## src/rtl/clint_mmio_ctrl.sv

```systemverilog
// Core-local interruptor: 64-bit mtime with prescaler, per-hart mtimecmp/msip,
// a 32-bit valid/ready MMIO slave and registered mip_mtip/mip_msip outputs.
module clint_mmio_ctrl #(
  parameter int unsigned NHARTS   = 1,
  parameter int unsigned TICK_DIV = 1
) (
  input  logic              clock,
  input  logic              reset,
  input  logic              req_valid,
  output logic              req_ready,
  input  logic [15:0]       req_addr,
  input  logic              req_we,
  input  logic [31:0]       req_wdata,
  input  logic [3:0]        req_wstrb,
  output logic              resp_valid,
  input  logic              resp_ready,
  output logic [31:0]       resp_rdata,
  output logic              resp_err,
  input  logic              time_inhibit,
  output logic [63:0]       mtime_o,
  output logic [NHARTS-1:0] mip_mtip,
  output logic [NHARTS-1:0] mip_msip
);

  localparam int unsigned   PW          = (TICK_DIV > 1) ? $clog2(TICK_DIV) : 1;
  localparam logic [PW-1:0] PRESC_MAX   = PW'(TICK_DIV - 1);
  localparam logic [12:0]   MTIME_DWORD = 13'h17FF;
  localparam logic [12:0]   CMP_DWORD   = 13'h0800;

  typedef enum logic {
    IDLE = 1'b0,
    RESP = 1'b1
  } state_t;

  state_t            r_state;
  state_t            w_state_nxt;
  logic              r_req_ready;
  logic              r_resp_valid;
  logic [31:0]       r_rdata;
  logic              r_err;
  logic [63:0]       r_mtime;
  logic [PW-1:0]     r_presc;
  logic [63:0]       r_mtimecmp [NHARTS];
  logic [NHARTS-1:0] r_msip;
  logic [NHARTS-1:0] r_mtip;
  logic [NHARTS-1:0] r_msip_q;

  logic              w_accept;
  logic              w_wr;
  logic              w_hi;
  logic              w_mtime_sel;
  logic [NHARTS-1:0] w_msip_sel;
  logic [NHARTS-1:0] w_cmp_sel;
  logic              w_hit;
  logic [31:0]       w_rdata;
  logic              w_unused;

  // Byte-lane merge of write data into an existing 32-bit word.
  function automatic logic [31:0] merge_bytes(input logic [31:0] old_val,
                                              input logic [31:0] wdata,
                                              input logic [3:0]  wstrb);
    logic [31:0] res;
    res = old_val;
    for (int b = 0; b < 4; b++) begin
      if (wstrb[b]) res[8*b +: 8] = wdata[8*b +: 8];
    end
    return res;
  endfunction

  assign w_accept    = (r_state == IDLE) && req_valid;
  assign w_wr        = w_accept && req_we;
  assign w_hi        = req_addr[2];
  assign w_mtime_sel = (req_addr[15:3] == MTIME_DWORD);
  assign w_unused    = ^req_addr[1:0];

  // Address decode and read mux; anything not selected is an error.
  always_comb begin
    w_msip_sel = '0;
    w_cmp_sel  = '0;
    w_hit      = w_mtime_sel;
    w_rdata    = '0;
    if (w_mtime_sel) w_rdata = w_hi ? r_mtime[63:32] : r_mtime[31:0];
    for (int unsigned h = 0; h < NHARTS; h++) begin
      w_msip_sel[h] = (req_addr[15:2] == 14'(h));
      w_cmp_sel[h]  = (req_addr[15:3] == (CMP_DWORD + 13'(h)));
      if (w_msip_sel[h]) begin
        w_hit   = 1'b1;
        w_rdata = {31'd0, r_msip[h]};
      end
      if (w_cmp_sel[h]) begin
        w_hit   = 1'b1;
        w_rdata = w_hi ? r_mtimecmp[h][63:32] : r_mtimecmp[h][31:0];
      end
    end
  end

  always_comb begin
    w_state_nxt = r_state;
    case (r_state)
      IDLE:    if (req_valid)  w_state_nxt = RESP;
      RESP:    if (resp_ready) w_state_nxt = IDLE;
      default: w_state_nxt = IDLE;
    endcase
  end

  // Handshake state and the response captured at accept time.
  always_ff @(posedge clock or negedge reset) begin
    if (!reset) begin
      r_state      <= IDLE;
      r_req_ready  <= 1'b1;
      r_resp_valid <= 1'b0;
      r_rdata      <= '0;
      r_err        <= 1'b0;
    end else begin
      r_state      <= w_state_nxt;
      r_req_ready  <= (w_state_nxt == IDLE);
      r_resp_valid <= (w_state_nxt == RESP);
      if (w_accept) begin
        r_rdata <= (req_we || !w_hit) ? 32'd0 : w_rdata;
        r_err   <= !w_hit;
      end
    end
  end

  // A bus write to either mtime half beats the tick and restarts the prescaler.
  always_ff @(posedge clock or negedge reset) begin
    if (!reset) begin
      r_mtime <= '0;
      r_presc <= '0;
    end else if (w_wr && w_mtime_sel) begin
      r_presc <= '0;
      if (w_hi) r_mtime[63:32] <= merge_bytes(r_mtime[63:32], req_wdata, req_wstrb);
      else      r_mtime[31:0]  <= merge_bytes(r_mtime[31:0], req_wdata, req_wstrb);
    end else if (!time_inhibit) begin
      if (r_presc == PRESC_MAX) begin
        r_presc <= '0;
        r_mtime <= r_mtime + 64'd1;
      end else begin
        r_presc <= r_presc + PW'(1);
      end
    end
  end

  always_ff @(posedge clock or negedge reset) begin
    if (!reset) begin
      r_msip <= '0;
      for (int unsigned h = 0; h < NHARTS; h++) r_mtimecmp[h] <= '1;
    end else if (w_wr) begin
      for (int unsigned h = 0; h < NHARTS; h++) begin
        if (w_msip_sel[h] && req_wstrb[0]) r_msip[h] <= req_wdata[0];
        if (w_cmp_sel[h]) begin
          if (w_hi) r_mtimecmp[h][63:32] <= merge_bytes(r_mtimecmp[h][63:32], req_wdata, req_wstrb);
          else      r_mtimecmp[h][31:0]  <= merge_bytes(r_mtimecmp[h][31:0], req_wdata, req_wstrb);
        end
      end
    end
  end

  // Interrupt-pending outputs lag the architectural state by one cycle.
  always_ff @(posedge clock or negedge reset) begin
    if (!reset) begin
      r_mtip   <= '0;
      r_msip_q <= '0;
    end else begin
      for (int unsigned h = 0; h < NHARTS; h++) r_mtip[h] <= (r_mtime >= r_mtimecmp[h]);
      r_msip_q <= r_msip;
    end
  end

  assign req_ready  = r_req_ready;
  assign resp_valid = r_resp_valid;
  assign resp_rdata = r_rdata;
  assign resp_err   = r_err;
  assign mtime_o    = r_mtime;
  assign mip_mtip   = r_mtip;
  assign mip_msip   = r_msip_q;

endmodule

```

## config.mk

```make
export PLATFORM = asap7
export DESIGN_NAME = clint_mmio_ctrl
export DESIGN_NICKNAME = d
export VERILOG_FILES = /design/src/rtl/clint_mmio_ctrl.sv
export SDC_FILE = /design/constraint.sdc
export NUM_CORES = 1
export LEC_CHECK = 0
export BUFFER_PORTS_ARGS = -buffer_cell BUFx4_ASAP7_75t_R
export CORE_MARGIN = 1
export CORE_UTILIZATION = 40
export CORNER = BC
export CTS_CLUSTER_DIAMETER = 8
export DETAILED_ROUTE_END_ITERATION = 8
export PLACE_DENSITY = 0.61
export SLEW_MARGIN = 20
export SYNTH_ARGS = -nofsm -noshare
export SYNTH_HDL_FRONTEND = slang
export SYNTH_SLANG_ARGS = --single-unit
```

## constraint.sdc

```tcl
# times in ps, capacitances in fF
create_clock -name clock -period 530 [get_ports clock]
set_input_delay 106 -clock clock [delete_from_list [all_inputs] [get_ports clock]]
set_output_delay 106 -clock clock [all_outputs]
set_load 10 [all_outputs]
```

* Word-level counts from Yosys, hierarchy flattened
Cells that the tools add are included.
Operators by class: $add $sub $neg 2, magnitude comparators 1, equality and inequality tests 10, muxes and demuxes 23, bitwise gates (word level) 3, reductions and logical operators 24
Operators by type and width (count):
- 32-bit 2-to-1 mux | 8
- 64-bit 2-to-1 mux | 3
- 64-bit by 1-bit adder with 64-bit output, second input constant | 1
- 64-bit >= comparator | 1
- 4-bit AND reduction | 16
- 8-bit 2-to-1 mux | 4
- 14-bit zero test | 1
- 13-bit by 12-bit equality test with 1-bit output, second input constant | 1
- 13-bit equality test, second input constant | 1
- 2-bit != test, second input constant | 6
- 1-bit 2-to-1 mux | 7
- 1-bit logical AND | 4
- 2-bit by 1-bit != test with 1-bit output, second input constant | 2
- 1-bit inverter | 3
- 1-bit case mux with 2 select lines | 1
- 2-bit AND reduction | 1
- 1-bit adder, second input constant | 1
- 1-bit zero test | 1
- 1-bit logical OR | 1
Word-level totals: flip-flop bits (word level) 167, input port bits 58, output and inout port bits 101, logic and storage cells 87

* Logic depth before layout (Yosys ltp)
Gate-level depths: netlist of run 1.
depth in word-level cells 6, gate-level depth with buffers 10

* Least setup slack after synthesis of run 1
Ideal clock, no wire load.
path kind input-to-reg, start in req_addr[7], end reg r_rdata[0] (netlist: resp_rdata[0]), arrival time 293.4 ps, data required time 514.3 ps, setup slack 221.0 ps, cell stages on the path 9, path buffers 2, path through AND3x1 > AND5x1 > AND2x2 > INVx1 > AND3x1 > OR4x1 > BUFx2 > BUFx2 > OAI22x1
Between the ends: word-level cells in the longest chain between the ends 6, elaborated cells on any way between the ends 11, classes of those cells eq/ne: 2; mux: 6; reduce/logical: 3
RTL lines:
- start, declared | RTL line 11 | input logic [15:0] req_addr,
- 13-bit equality test / 14-bit zero test (equally long branches) | RTL line 73, 84
- 1-bit 2-to-1 mux | RTL line 86 | if (w_msip_sel[h]) begin
- 1-bit 2-to-1 mux | RTL line 90 | if (w_cmp_sel[h]) begin
- 1-bit zero test | RTL line 119 | r_rdata <= (req_we || !w_hit) ? 32'd0 : w_rdata;
- 1-bit logical OR | RTL line 119
- 32-bit 2-to-1 mux * | RTL line 119
- end signal, assigned | RTL line 119
- end, declared | RTL line 39 | logic [31:0] r_rdata;
Mark *: on every way between the ends. The rest lies on a longest branch, timed or not. A chain may end at the register's enable or synchronous reset.

* Final worst setup path of run 1
start reg r_mtime[15] (netlist: mtime_o[15]), end reg r_mtime[62] (netlist: mtime_o[62])
Between the ends: word-level cells in the longest chain between the ends 4
RTL lines:
- start, declared | RTL line 41 | logic [63:0] r_mtime;
- start signal, assigned | RTL line 133 | else r_mtime[31:0] <= merge_bytes(r_mtime[31:0], req_wdata, req_wstrb);
- start signal, assigned | RTL line 137 | r_mtime <= r_mtime + 64'd1;
- 64-bit by 1-bit adder with 64-bit output | RTL line 137
- 64-bit 2-to-1 mux | RTL line 135 | if (r_presc == PRESC_MAX) begin
- 64-bit 2-to-1 mux | RTL line 134 | end else if (!time_inhibit) begin
- 64-bit 2-to-1 mux | RTL line 130 | end else if (w_wr && w_mtime_sel) begin
Every way passes these cells. The select of a mux whose other input is x is not followed.

==> impl_summary.md, run 1 <==
Clock network
The number of levels the H-tree was split into is 4. Counting along the longest clock path gives a buffer depth of 2. The post-CTS setup buffer count is 0. The number of hold buffers added after CTS was 0.

The clock transition at the register clock pins on the worst setup and hold paths after CTS is approximately 13 ps. Clock tree synthesis inserted a total of 17 buffers. The cell sitting at the root of the clock tree is a BUFx4_ASAP7_75t_R.

The total of cells resized after clock tree synthesis is 0. The TritonCTS clock tree is built. The clock latency on the worst-skew pair is ~66 ps. The sink count of the clock tree is 166.

Global route
The overall track demand over capacity in global routing is 0.116. The total congestion overflow is 0. The first global-routing pass estimated about 7300 um of wire. The pin count of the biggest net entering global routing is 102. The number of global-route vias before repair was between 10000 and 15000.

STA
After routing, the total negative slack on setup checks comes to 0 ps. The final worst-path cycle share is 0.668. The transition time of the tightest slew-check pin is ~220 ps. Setup repair after global routing left no endpoint under its margin. After layout, the minimum clock period comes to approximately 350 ps. The count of final max-slew check failures came to 0.

Setup violations remaining at the end of the flow were counted as 0. The minimum setup slack in the final design is approximately 180 ps. The worst pin sits at a relative slew slack of 0.319. The maximum achievable frequency is roughly 2800 MHz. Between clock sinks in the finished design, the worst skew comes to between 4 and 5 ps. The hold violation count in the final report is 0.

Floorplanning
The total die area is approximately 520 sq um. From bottom edge to top edge, the die measures 22.8 um. Pin placement for this block handled 159 I/O pins. The core region is between 400 and 500 sq um. The placement row count is between 70 and 80. For this configuration, the core starts out at a cell density of 0.406. The die is between 20 and 25 um wide.

Detailed routing
The post-detailed-route via-to-cell ratio is 8.31. The violation count after the first detailed-routing iteration is 354. The total via count after detailed routing is ~14000. The total wirelength of the detailed-routed design is 5010 um.

The count of antenna-violating nets left after detailed routing is 0. The pre-antenna-repair detailed-routing pass consisted of 4 iterations. In the routed design, unresolved DRC markers number 0.

After detailed routing, the average wire length per cell comes to roughly 2.9 um.

Yosys
The mean area per synthesized cell is around 0.13 sq um. Of the synthesized area, sequential elements account for 0.365. The number of distinct library cell variants in the gate-level netlist after synthesis is 37.

The area of the mapped netlist is 172 sq um. The share of flip-flops with an asynchronous set or reset after synthesis is 1.00. For this run, the number of Yosys warnings is 1. The commonest register cell after synthesis is DFFASRHQNx1_ASAP7_75t_R. The number of cells produced by synthesis is between 1000 and 1500.

The number of synthesized register bits is approximately 170.

Power
Summed over all cells, the static leakage comes to between 0.1 and 0.15 uW. Dividing total power by cell area gives a power density of 5440 nW/um^2. The largest voltage drop on the vdd net is approximately 0.0030 V.

Cells and area
The top cell types in the final layout, fill and taps aside, are 166 x DFFASRHQNx1_ASAP7_75t_R, 166 x TIEHIx1_ASAP7_75t_R, 157 x BUFx4_ASAP7_75t_R. The final antenna diode count is 0. The share of post-route cells with drive strength above 1 is 0.290.

The number of nets in the layout is ~1600. Compared with the post-synthesis result, the final layout area differs by 15.0%. The layout has about 2300 filler cells. The finished layout cell area is 198 sq um.

Setup path
Along the worst path, the maximum fanout reaches 16. The kind of critical path is reg2reg. Data on the critical path is required at its endpoint by ~580 ps. The critical path endpoint category is a register. The kind of launch point of the worst setup path is a register.

For the worst setup path, the data arrival time is roughly 400 ps.

Place
Once placement finished, the instance area stood at approximately 190 sq um. Before CTS, the worst setup slack after placement is around 140 ps. At the end of routability-driven placement, the weighted congestion stood at around 0.6. The number of buffer cells added on primary ports is approximately 160.

The sum of net half-perimeters after detailed placement is roughly 3700 um.

Status
The run finished with clean final reports.

Min path
The worst hold-check path type is reg2reg.

Run
Across the run, the number of max-cap violations was 0.
==> cells by family after synthesis <==
group                    share of synthesized area
flip-flops                                   0.365
adder cells (fa/ha/maj)                    0.00761
buffers and inverters                       0.0862
AO/OA/AOI/OAI                                0.328
AND/OR/NAND/NOR                              0.184
other                                     0.000254
XOR/XNOR                                    0.0288
==> worst max-delay path, cell delays in order (launching register included) <==
cell,delay [ps]
DFFASRHQNx1_ASAP7_75t_R,72
OR4x1_ASAP7_75t_R,48
OR5x1_ASAP7_75t_R,46
OR3x1_ASAP7_75t_R,60
OR4x1_ASAP7_75t_R,52
NOR3x1_ASAP7_75t_R,18
AO32x1_ASAP7_75t_R,23
AO21x1_ASAP7_75t_R,15
==> area by class of cell <==
| cell class | instances | area, sq um | share of cell area |
|---|---|---|---|
| clock buffer | 21 | 4.13 | 0.0208 |
| tie | 166 | 7.26 | 0.0366 |
| multi-input combinational | 884 | 94.7 | 0.478 |
| clock inverter | 11 | 0.875 | 0.00441 |
| tap | 152 | 4.43 | 0.0223 |
| sequential | 166 | 62.9 | 0.317 |
| timing repair buffer | 168 | 17.3 | 0.0870 |
| inverter | 154 | 6.74 | 0.0340 |
==> cell usage after synthesis, types with 2 or more instances <==
cell type / n / share of area
AO32x1_ASAP7_75t_R: 7 / 0.0047
OA22x2_ASAP7_75t_R: 3 / 0.0025
NAND2x1_ASAP7_75t_R: 92 / 0.047
OR3x1_ASAP7_75t_R: 54 / 0.027
AOI21x1_ASAP7_75t_R: 29 / 0.020
INVx1_ASAP7_75t_R: 154 / 0.039
BUFx2_ASAP7_75t_R: 93 / 0.039
BUFx6f_ASAP7_75t_R: 2 / 0.0017
DFFASRHQNx1_ASAP7_75t_R: 166 / 0.36
AND3x1_ASAP7_75t_R: 20 / 0.010
AND4x1_ASAP7_75t_R: 10 / 0.0059
OR2x4_ASAP7_75t_R: 3 / 0.0020
OR5x1_ASAP7_75t_R: 11 / 0.0074
AO21x1_ASAP7_75t_R: 143 / 0.073
OAI21x1_ASAP7_75t_R: 34 / 0.023
AOI22x1_ASAP7_75t_R: 49 / 0.041
OA211x2_ASAP7_75t_R: 55 / 0.037
OAI22x1_ASAP7_75t_R: 36 / 0.030
XNOR2x2_ASAP7_75t_R: 31 / 0.029
OA222x2_ASAP7_75t_R: 5 / 0.0051
AND5x1_ASAP7_75t_R: 7 / 0.0047
OR4x2_ASAP7_75t_R: 2 / 0.0014
AND2x2_ASAP7_75t_R: 22 / 0.011
OR2x2_ASAP7_75t_R: 26 / 0.013
BUFx3_ASAP7_75t_R: 12 / 0.0061
OR4x1_ASAP7_75t_R: 32 / 0.019
NOR2x1_ASAP7_75t_R: 60 / 0.030
AO211x2_ASAP7_75t_R: 2 / 0.0027
MAJx2_ASAP7_75t_R: 10 / 0.0076
AO221x1_ASAP7_75t_R: 10 / 0.0085
OA21x2_ASAP7_75t_R: 92 / 0.054
NOR3x1_ASAP7_75t_R: 3 / 0.0028
AO22x1_ASAP7_75t_R: 33 / 0.025
==> report_power, final <==
group          leakage, uW  total [uW]  internal (uW)  switching, uW
Sequential          0.0185         384            347           36.9
Combinational       0.0913         270           97.8            172
Clock              0.00451         425            228            198
Total                0.114        1080            673            406
==> metrics by stage <==
step,hold slack [ps],utilization,cells,power (uW)
2_1_floorplan,37.3,-,1477,585
3_3_place_gp,38.5,0.456,1690,659
3_5_place_dp,38.7,0.456,1690,660
4_1_cts,37.5,0.467,1722,1080
5_1_grt,39.4,0.467,1722,1110
6_report,37.6,0.467,1722,1080
==> registers in the layout (all words and copies together) (netlist names) <==
name / flops
mip_msip: 1
mip_mtip: 1
mtime_o: 64
r_msip: 1
r_mtimecmp: 64
req_ready: 1
resp_err: 1
resp_rdata: 32
resp_valid: 1
==> worst paths after layout <==
check / startpoint / to / slack [ps] / depth (start not counted)
max reg2reg: mtime_o[15]$_DFFE_PN0P_ / mtime_o[62]$_DFFE_PN0P_ / 176 / 7
min: r_msip$_DFFE_PN0P_ / mip_msip$_DFF_PN0_ / 38 / 1
max: mtime_o[15]$_DFFE_PN0P_ / mtime_o[62]$_DFFE_PN0P_ / 176 / 7
min reg2reg: r_msip$_DFFE_PN0P_ / mip_msip$_DFF_PN0_ / 38 / 1
min in group asynchronous: reset / mtime_o[27]$_DFFE_PN0P_ / 69 / 1
max in group asynchronous: reset / r_mtimecmp[4]$_DFFE_PN1P_ / 337 / 2
==> layer usage <==
layer  share of wire  track usage  routed length, um
M7                 0            0                  0
M6                 0            0                  0
M5             0.026       0.0212                130
M4             0.096       0.0277                480
M3              0.51        0.244               2560
M2              0.37        0.269               1840
Power figures use the tool's default switching activity.
==> run 2, diff against run 1 <==
PLACE_DENSITY = 0.63   (was 0.61)
clock period = 320 ps   (was 530 ps; I/O delays follow)
==> run 2 against run 1 <==
Net effect:
- first-iteration DRC count fell by 11%
- worst setup slack got worse by 150 ps
- global-route usage rose by 0.34 points
- clock power rose by 65%
- register-to-register slack got worse by 150 ps
- total power rose by 69%
- fmax rose by 19%
==> impl_summary.md, run 2 (synthesis results as in run 1) <==
Status
The flow ran to the end, and the final reports show no timing, DRC or antenna violations.

Setup path
The worst setup path is captured at a register. The endpoint arrival time on the critical path is 349 ps. The kind of critical path is reg2reg. The data required time of the worst path is approximately 370 ps. STA classifies the critical path startpoint as a register. The setup check on the worst reg-to-reg path leaves a slack of between 20 and 25 ps. The biggest fanout along the worst timing path is 7.

Floorplanning
The floorplan die width is ~23 um. For this configuration, the core starts out at a cell density of 0.406. The count of boundary I/O pins is roughly 160. After floorplanning, the core was divided into 76 placement rows. The height of the chip is 22.8 um. The floorplan core area is 424 sq um.

The die covers 518 sq um.

Detailed routing
After detailed routing, the M3 layer carries 2560 um of wire. The detailed router finished its first iteration with between 300 and 400 violations. In this run the remaining antenna-violating nets after routing total 0. The total length of routed M4 wires is approximately 570 um. The total wirelength of the detailed-routed design is roughly 5100 um. In the final routing, the length of wire on M2 measures approximately 1800 um. The total via count after detailed routing is 14467. The count of TritonRoute iterations in the first routing pass is 4.

Dividing the detail-routed wire length by the instance count gives between 2 and 3 um. After detailed routing, the number of vias per cell comes to about 8.1. The post-route DRC violation count is 0.

Power
Of the total power, the share spent switching nets is 0.357. Cell internal power was estimated by the tool at about 1200 uW. The part of the total power dissipated in combinational logic is 0.283. Of the total power, registers draw 0.331. Summing internal, switching and leakage power gives between 1500 and 2000 uW.

The power spent charging and discharging nets is 649 uW. The largest voltage drop on the vdd net is between 0.003 and 0.004 V. The leakage component of the power is between 0.1 and 0.15 uW. Power spread over the standard cell area amounts to 8920 nW/um^2. The share of total power dissipated in the clock network is 0.385.

Global route
The M4 usage in global routing is 0.0330. Entering global routing, the biggest net connects 67 pins. The global routing usage on M3 is 0.245. For this run, global-route usage on M2 was measured as 0.272. After global routing the overflow that remains totals 0. The overall track demand over capacity in global routing is 0.119. The global-route wire length before repair is about 7500 um. The number of global-route vias before repair was roughly 13000. The layer flagged by global routing as most heavily used is M2.

Clock network
Clock-pin slew was measured on the worst setup and hold paths at between 10 and 15 ps. The clock tree synthesis step divided the H-tree into 4 levels. The clock latency on the worst-skew pair is around 67 ps. The buffer levels on the longest clock path is 2. The sink count of the clock tree is roughly 170.

After clock tree synthesis, the repair step resized 0 gates. The number of setup buffers added after CTS is 0. TritonCTS built the clock tree. The TritonCTS buffer count is 17.

The number of buffers added to fix hold violations after cts is 0. CTS placed an instance of BUFx4_ASAP7_75t_R at the clock tree root.

STA
The final setup violation count is 0. Hold is met by between 8 and 9 ps. The setup clock skew after layout is about 4.3 ps. The maximum achievable frequency is about 3400 MHz.

For the pin with the worst max-slew slack, the measured transition is around 240 ps. The clock period minus worst slack is 298 ps. Dividing the final minimum period by the clock period gives 0.932.

The worst pin sits at a relative slew slack of 0.252. The total negative setup slack is 0 ps. The count of final max-slew check failures was 0. The minimum setup slack in the final design is roughly 22 ps. The hold violation count in the final report is 0. Setup repair after global routing left no endpoint under its margin.

Place
The cell count after placement is ~1800. The post-place setup slack is 24.3 ps. The HPWL after detailed placement is ~3900 um.

At the end of routability-driven placement, the weighted congestion stood at 0.586. Buffers placed on the I/O ports in this run total 156.

Cells and area
The share of post-route cells with drive strength above 1 is 0.316. The final antenna diode count is 0. The number of nets in the layout is 1677. Leaving out fill and tap cells, the most frequent cells in the layout are 166 x DFFASRHQNx1_ASAP7_75t_R, 166 x TIEHIx1_ASAP7_75t_R, 157 x BUFx4_ASAP7_75t_R. The area occupied by multi-input gates is approximately 95 sq um. Relative to the synthesized area, the layout overhead comes to 18.4%. The number of inserted filler cells in the final layout is approximately 2300. For this run, the number of standard cells in the final layout without fillers is roughly 1800. The register cell area after layout is roughly 63 sq um.

Run
The number of max-cap violations is 0.

Min path
The worst hold-check path type is in2reg.
[run 2: worst max-delay path: stages (launching register included)]
cell,delay [ps]
DFFASRHQNx1_ASAP7_75t_R,51
OR5x1_ASAP7_75t_R,43
OR3x1_ASAP7_75t_R,39
OR4x2_ASAP7_75t_R,43
OR3x1_ASAP7_75t_R,31
OR5x1_ASAP7_75t_R,40
OAI22x1_ASAP7_75t_R,12
AO22x2_ASAP7_75t_R,22
[run 2: metrics by stage]
step,utilization,area [sq um]
final,0.481,204
after global routing,0.481,204
after CTS,0.481,204
after detailed placement,0.469,199
after global placement,0.469,199
after floorplan,-,180
[run 2: worst paths after layout]
path	from	to	depth (start not counted)
hold reg to reg	r_msip$_DFFE_PN0P_	mip_msip$_DFF_PN0_	1
max in group asynchronous	reset	r_mtimecmp[37]$_DFFE_PN1P_	2
setup / recovery	mtime_o[0]$_DFFE_PN0P_	mtime_o[63]$_DFFE_PN0P_	7
hold / removal	resp_ready	resp_valid$_DFF_PN0_	2
min in group asynchronous	reset	mtime_o[53]$_DFFE_PN0P_	1
setup reg to reg	mtime_o[0]$_DFFE_PN0P_	mtime_o[63]$_DFFE_PN0P_	7
[run 2: cell type report]
type,instances,share of cell area
inverters,154,0.0330
multi-input cells,884,0.464
clock inverters,2,0.000714
flip-flops and latches,166,0.308
clock buffers,29,0.0236
tie cells,166,0.0356
well taps,152,0.0217
repair buffers,230,0.113
[run 2: metal layers]
| layer | vias up | share of wire |
|---|---|---|
| M1 | 5090 | - |
| M2 | 8160 | 0.35 |
| M3 | 1066 | 0.50 |
| M4 | 151 | 0.11 |
| M5 | 0 | 0.032 |
| M6 | 0 | 0 |
| M7 | - | 0 |
[run 2: power groups by stage]
stage	clock network, uW	registers [uW]	logic, uW
3_5_place_dp	0	614	515
3_3_place_gp	0	614	513
6_report	701	603	516
4_1_cts	706	603	516
2_1_floorplan	0	613	356
5_1_grt	731	604	534
==> run 3, diff against run 2 <==
CAP_MARGIN = 10   (was not set)
CORE_MARGIN = 1.5   (was 1)
PLACE_DENSITY = 0.61   (was 0.63)
clock period = 290 ps   (was 320 ps; I/O delays follow)
==> run 3 against run 2 <==
Net effect:
- critical path depth unchanged
- worst setup slack worse by 58 ps
- clock skew up 9.6 ps
- largest power group unchanged
- clock-buffer cell count down 2
- flip-flop and latch count unchanged
- global-route usage down 1.0 points
- wire length up 1.5%
- sequential share of layout area down 0.40 points
- the flow now finishes with violations (setup timing)
- final area up 1.3%
- total power up 13%
- combinational power up 11%
==> impl_summary.md, run 3 (synthesis results as in run 1) <==
Detailed routing
The total via count after detailed routing is 14618. In the routed layout, each cell is associated on average with a via count of 8.10. The detail route stage leaves a number of antenna-violating nets equal to 0.

The first detailed-routing pass ran for 4 iterations. In this run, the number of DRC markers left after iteration 0 of detailed routing was slightly above 300. Dividing the detail-routed wire length by the instance count gives 2.85 um.

The total wirelength of the detailed-routed design is 5150 um. The post-route DRC violation count is 0.

Power
The share of total power in sequential cells is 0.322. The part of the total power dissipated in combinational logic is 0.278. The analysis attributes to cell leakage a power of ~0.12 uW. Power spread over the standard cell area amounts to ~10000 nW/um^2.

The largest voltage drop on the vdd net is about 0.0040 V. The cell internal power dissipation is roughly 1300 uW. The power spent charging and discharging nets is about 730 uW. Of the total power, the share spent switching nets is 0.354. The share of total power dissipated in the clock network is 0.401.

STA
Headroom to the max-slew limit came out at 0.156. The hold violation count in the final report was 0. The clock period minus worst slack is 326 ps. In the finished design, the share of the clock period the worst path needs comes to 1.12. The count of final max-slew check failures is 0. At the pin with the least slew margin, the transition time is roughly 270 ps. The clock arrives with around 14 ps of skew. The final setup violation count is 14. The minimum setup slack in the final design is -36.2 ps. Setup repair after global routing left no endpoint under its margin. For this run, the top clock speed supported by timing is about 3100 MHz.

Cells and area
The top cell types in the final layout, fill and taps aside, are 166 x DFFASRHQNx1_ASAP7_75t_R, 166 x TIEHIx1_ASAP7_75t_R, 157 x BUFx4_ASAP7_75t_R. Excluding fillers, the count of instances in the completed layout stands at approximately 1800. Of the cells placed in the final design, the portion with a size suffix greater than 1 is 0.325. The number of nets in the layout is between 1500 and 2000. Compared with the post-synthesis result, the final layout area differs by 19.9%. The final antenna diode count is 0.

Global route
The first global-routing pass estimated about 7600 um of wire. The number of global-route vias before repair is 12871. The overall track demand over capacity in global routing is 0.109.

The total congestion overflow is 0. Entering global routing, the biggest net connects a little over 100 pins.

Floorplanning
The floorplan core area is between 400 and 500 sq um. The die is between 20 and 25 um tall. The effective utilization at floorplan is 0.405. Pin placement for this block handled ~160 I/O pins. The total die area is about 560 sq um.

The die is around 24 um wide. The placement row count is 76.

Clock network
The tree is rooted in a BUFx4_ASAP7_75t_R. The sink count of the clock tree is between 150 and 200. The number of levels the H-tree was split into is 4. The TritonCTS buffer count is 17. The clock transition at the register clock pins on the worst setup and hold paths after CTS is 13 ps.

Counting along the longest clock path gives a buffer depth of 2. The later pin in the worst-skew pair is clocked with a latency of 73 ps. The TritonCTS clock tree is built.

Setup path
The worst setup path is of the reg2reg kind. STA puts the critical path data required time at roughly 340 ps. The critical path endpoint category is a register. Of all nets on the critical path, the largest fanout is ~100. The critical path launch point is resp_valid$_DFF_PN0_. Data arrives at the worst endpoint at roughly 370 ps. The worst setup path is launched from a register. The startpoint identified for the worst register-to-register timing path is resp_valid$_DFF_PN0_.

Place
The cell count after placement is roughly 1800. Detailed placement ended at an HPWL of approximately 4000 um. The final weighted congestion of routability-driven global placement is ~0.6. The number of buffer cells added on primary ports is 156. OpenSTA, run right after detailed placement, puts the worst setup slack at roughly 6.2 ps.

Min path
The worst hold-check path type is in2async.

Run
Max-cap violations in this run came to 0.

Status
The flow ran to the end, but the final reports show violations. The checks that failed: setup timing.
## run 3: cell types whose count changed in the layout (fill, tap and decap cells not counted), sizes merged
cell,previous run,this run
BUF,259,278
INV,156,159
## run 3: area by class of cell
| class | instances | area (sq um) |
|---|---|---|
| Clock buffer | 27 | 5.00 |
| Clock inverter | 5 | 0.379 |
| Fill cell | 2306 | 219 |
| Inverter | 154 | 6.74 |
| Multi-Input combinational cell | 884 | 94.7 |
| Sequential cell | 166 | 62.9 |
| Tap cell | 152 | 4.43 |
| Tie cell | 166 | 7.26 |
| Timing Repair Buffer | 251 | 25.3 |
## run 3: layer usage
layer,share of wire,GRT usage,wire length [um],up-vias
M1,-,-,-,5132
M2,0.35,0.249,1830,8269
M3,0.50,0.229,2600,1073
M4,0.11,0.0274,556,144
M5,0.033,0.0254,169,0
M6,0,0,0,0
M7,0,0,0,-
## run 3: worst paths after layout
check,end,slack (ps),depth (start not counted)
worst max-delay path,mtime_o[51]$_DFFE_PN0P_,-36,7
worst min-delay path,r_mtimecmp[25]$_DFFE_PN1P_,4,2
worst max register to register,mtime_o[51]$_DFFE_PN0P_,-36,7
worst min register to register,resp_rdata[20]$_DFFE_PN0P_,39,1
max in group asynchronous,r_mtimecmp[37]$_DFFE_PN1P_,166,3
min in group clock,resp_valid$_DFF_PN0_,6,2
## run 3: power by group through the flow
stage	registers [uW]	clock network (uW)	logic [uW]
after floorplan	677	0	392
after global placement	677	0	571
after detailed placement	677	0	572
after CTS	664	830	574
after global routing	665	859	596
final	664	827	573
## run 3: worst max-delay path, stage by stage (launching register included)
cell                     delay (ps)
DFFASRHQNx1_ASAP7_75t_R          48
AND3x1_ASAP7_75t_R               40
NAND3x2_ASAP7_75t_R              14
BUFx24_ASAP7_75t_R               26
AOI22x1_ASAP7_75t_R              41
BUFx3_ASAP7_75t_R                26
AO21x1_ASAP7_75t_R               13
AO22x1_ASAP7_75t_R               15
## run 3: metrics by stage
stage | setup TNS [ps] | cell area, sq um | total power [uW] | util | hold slack, ps
5_1_grt | 0 | 207 | 2120 | 0.486 | 1.03
4_1_cts | 0 | 207 | 2070 | 0.486 | 1.77
6_report | -230 | 207 | 2060 | 0.486 | 4.21
3_3_place_gp | 0 | 201 | 1250 | 0.473 | 38.5
2_1_floorplan | 0 | 180 | 1070 | - | 32.2
3_5_place_dp | 0 | 201 | 1250 | 0.473 | 38.6
## run 3: what timing repair did
action / CTS / global route
gates resized for setup: 0 / 0
hold buffers: 1 / 0
setup buffers: 0 / 0
endpoints found under the hold margin: 6 / 0
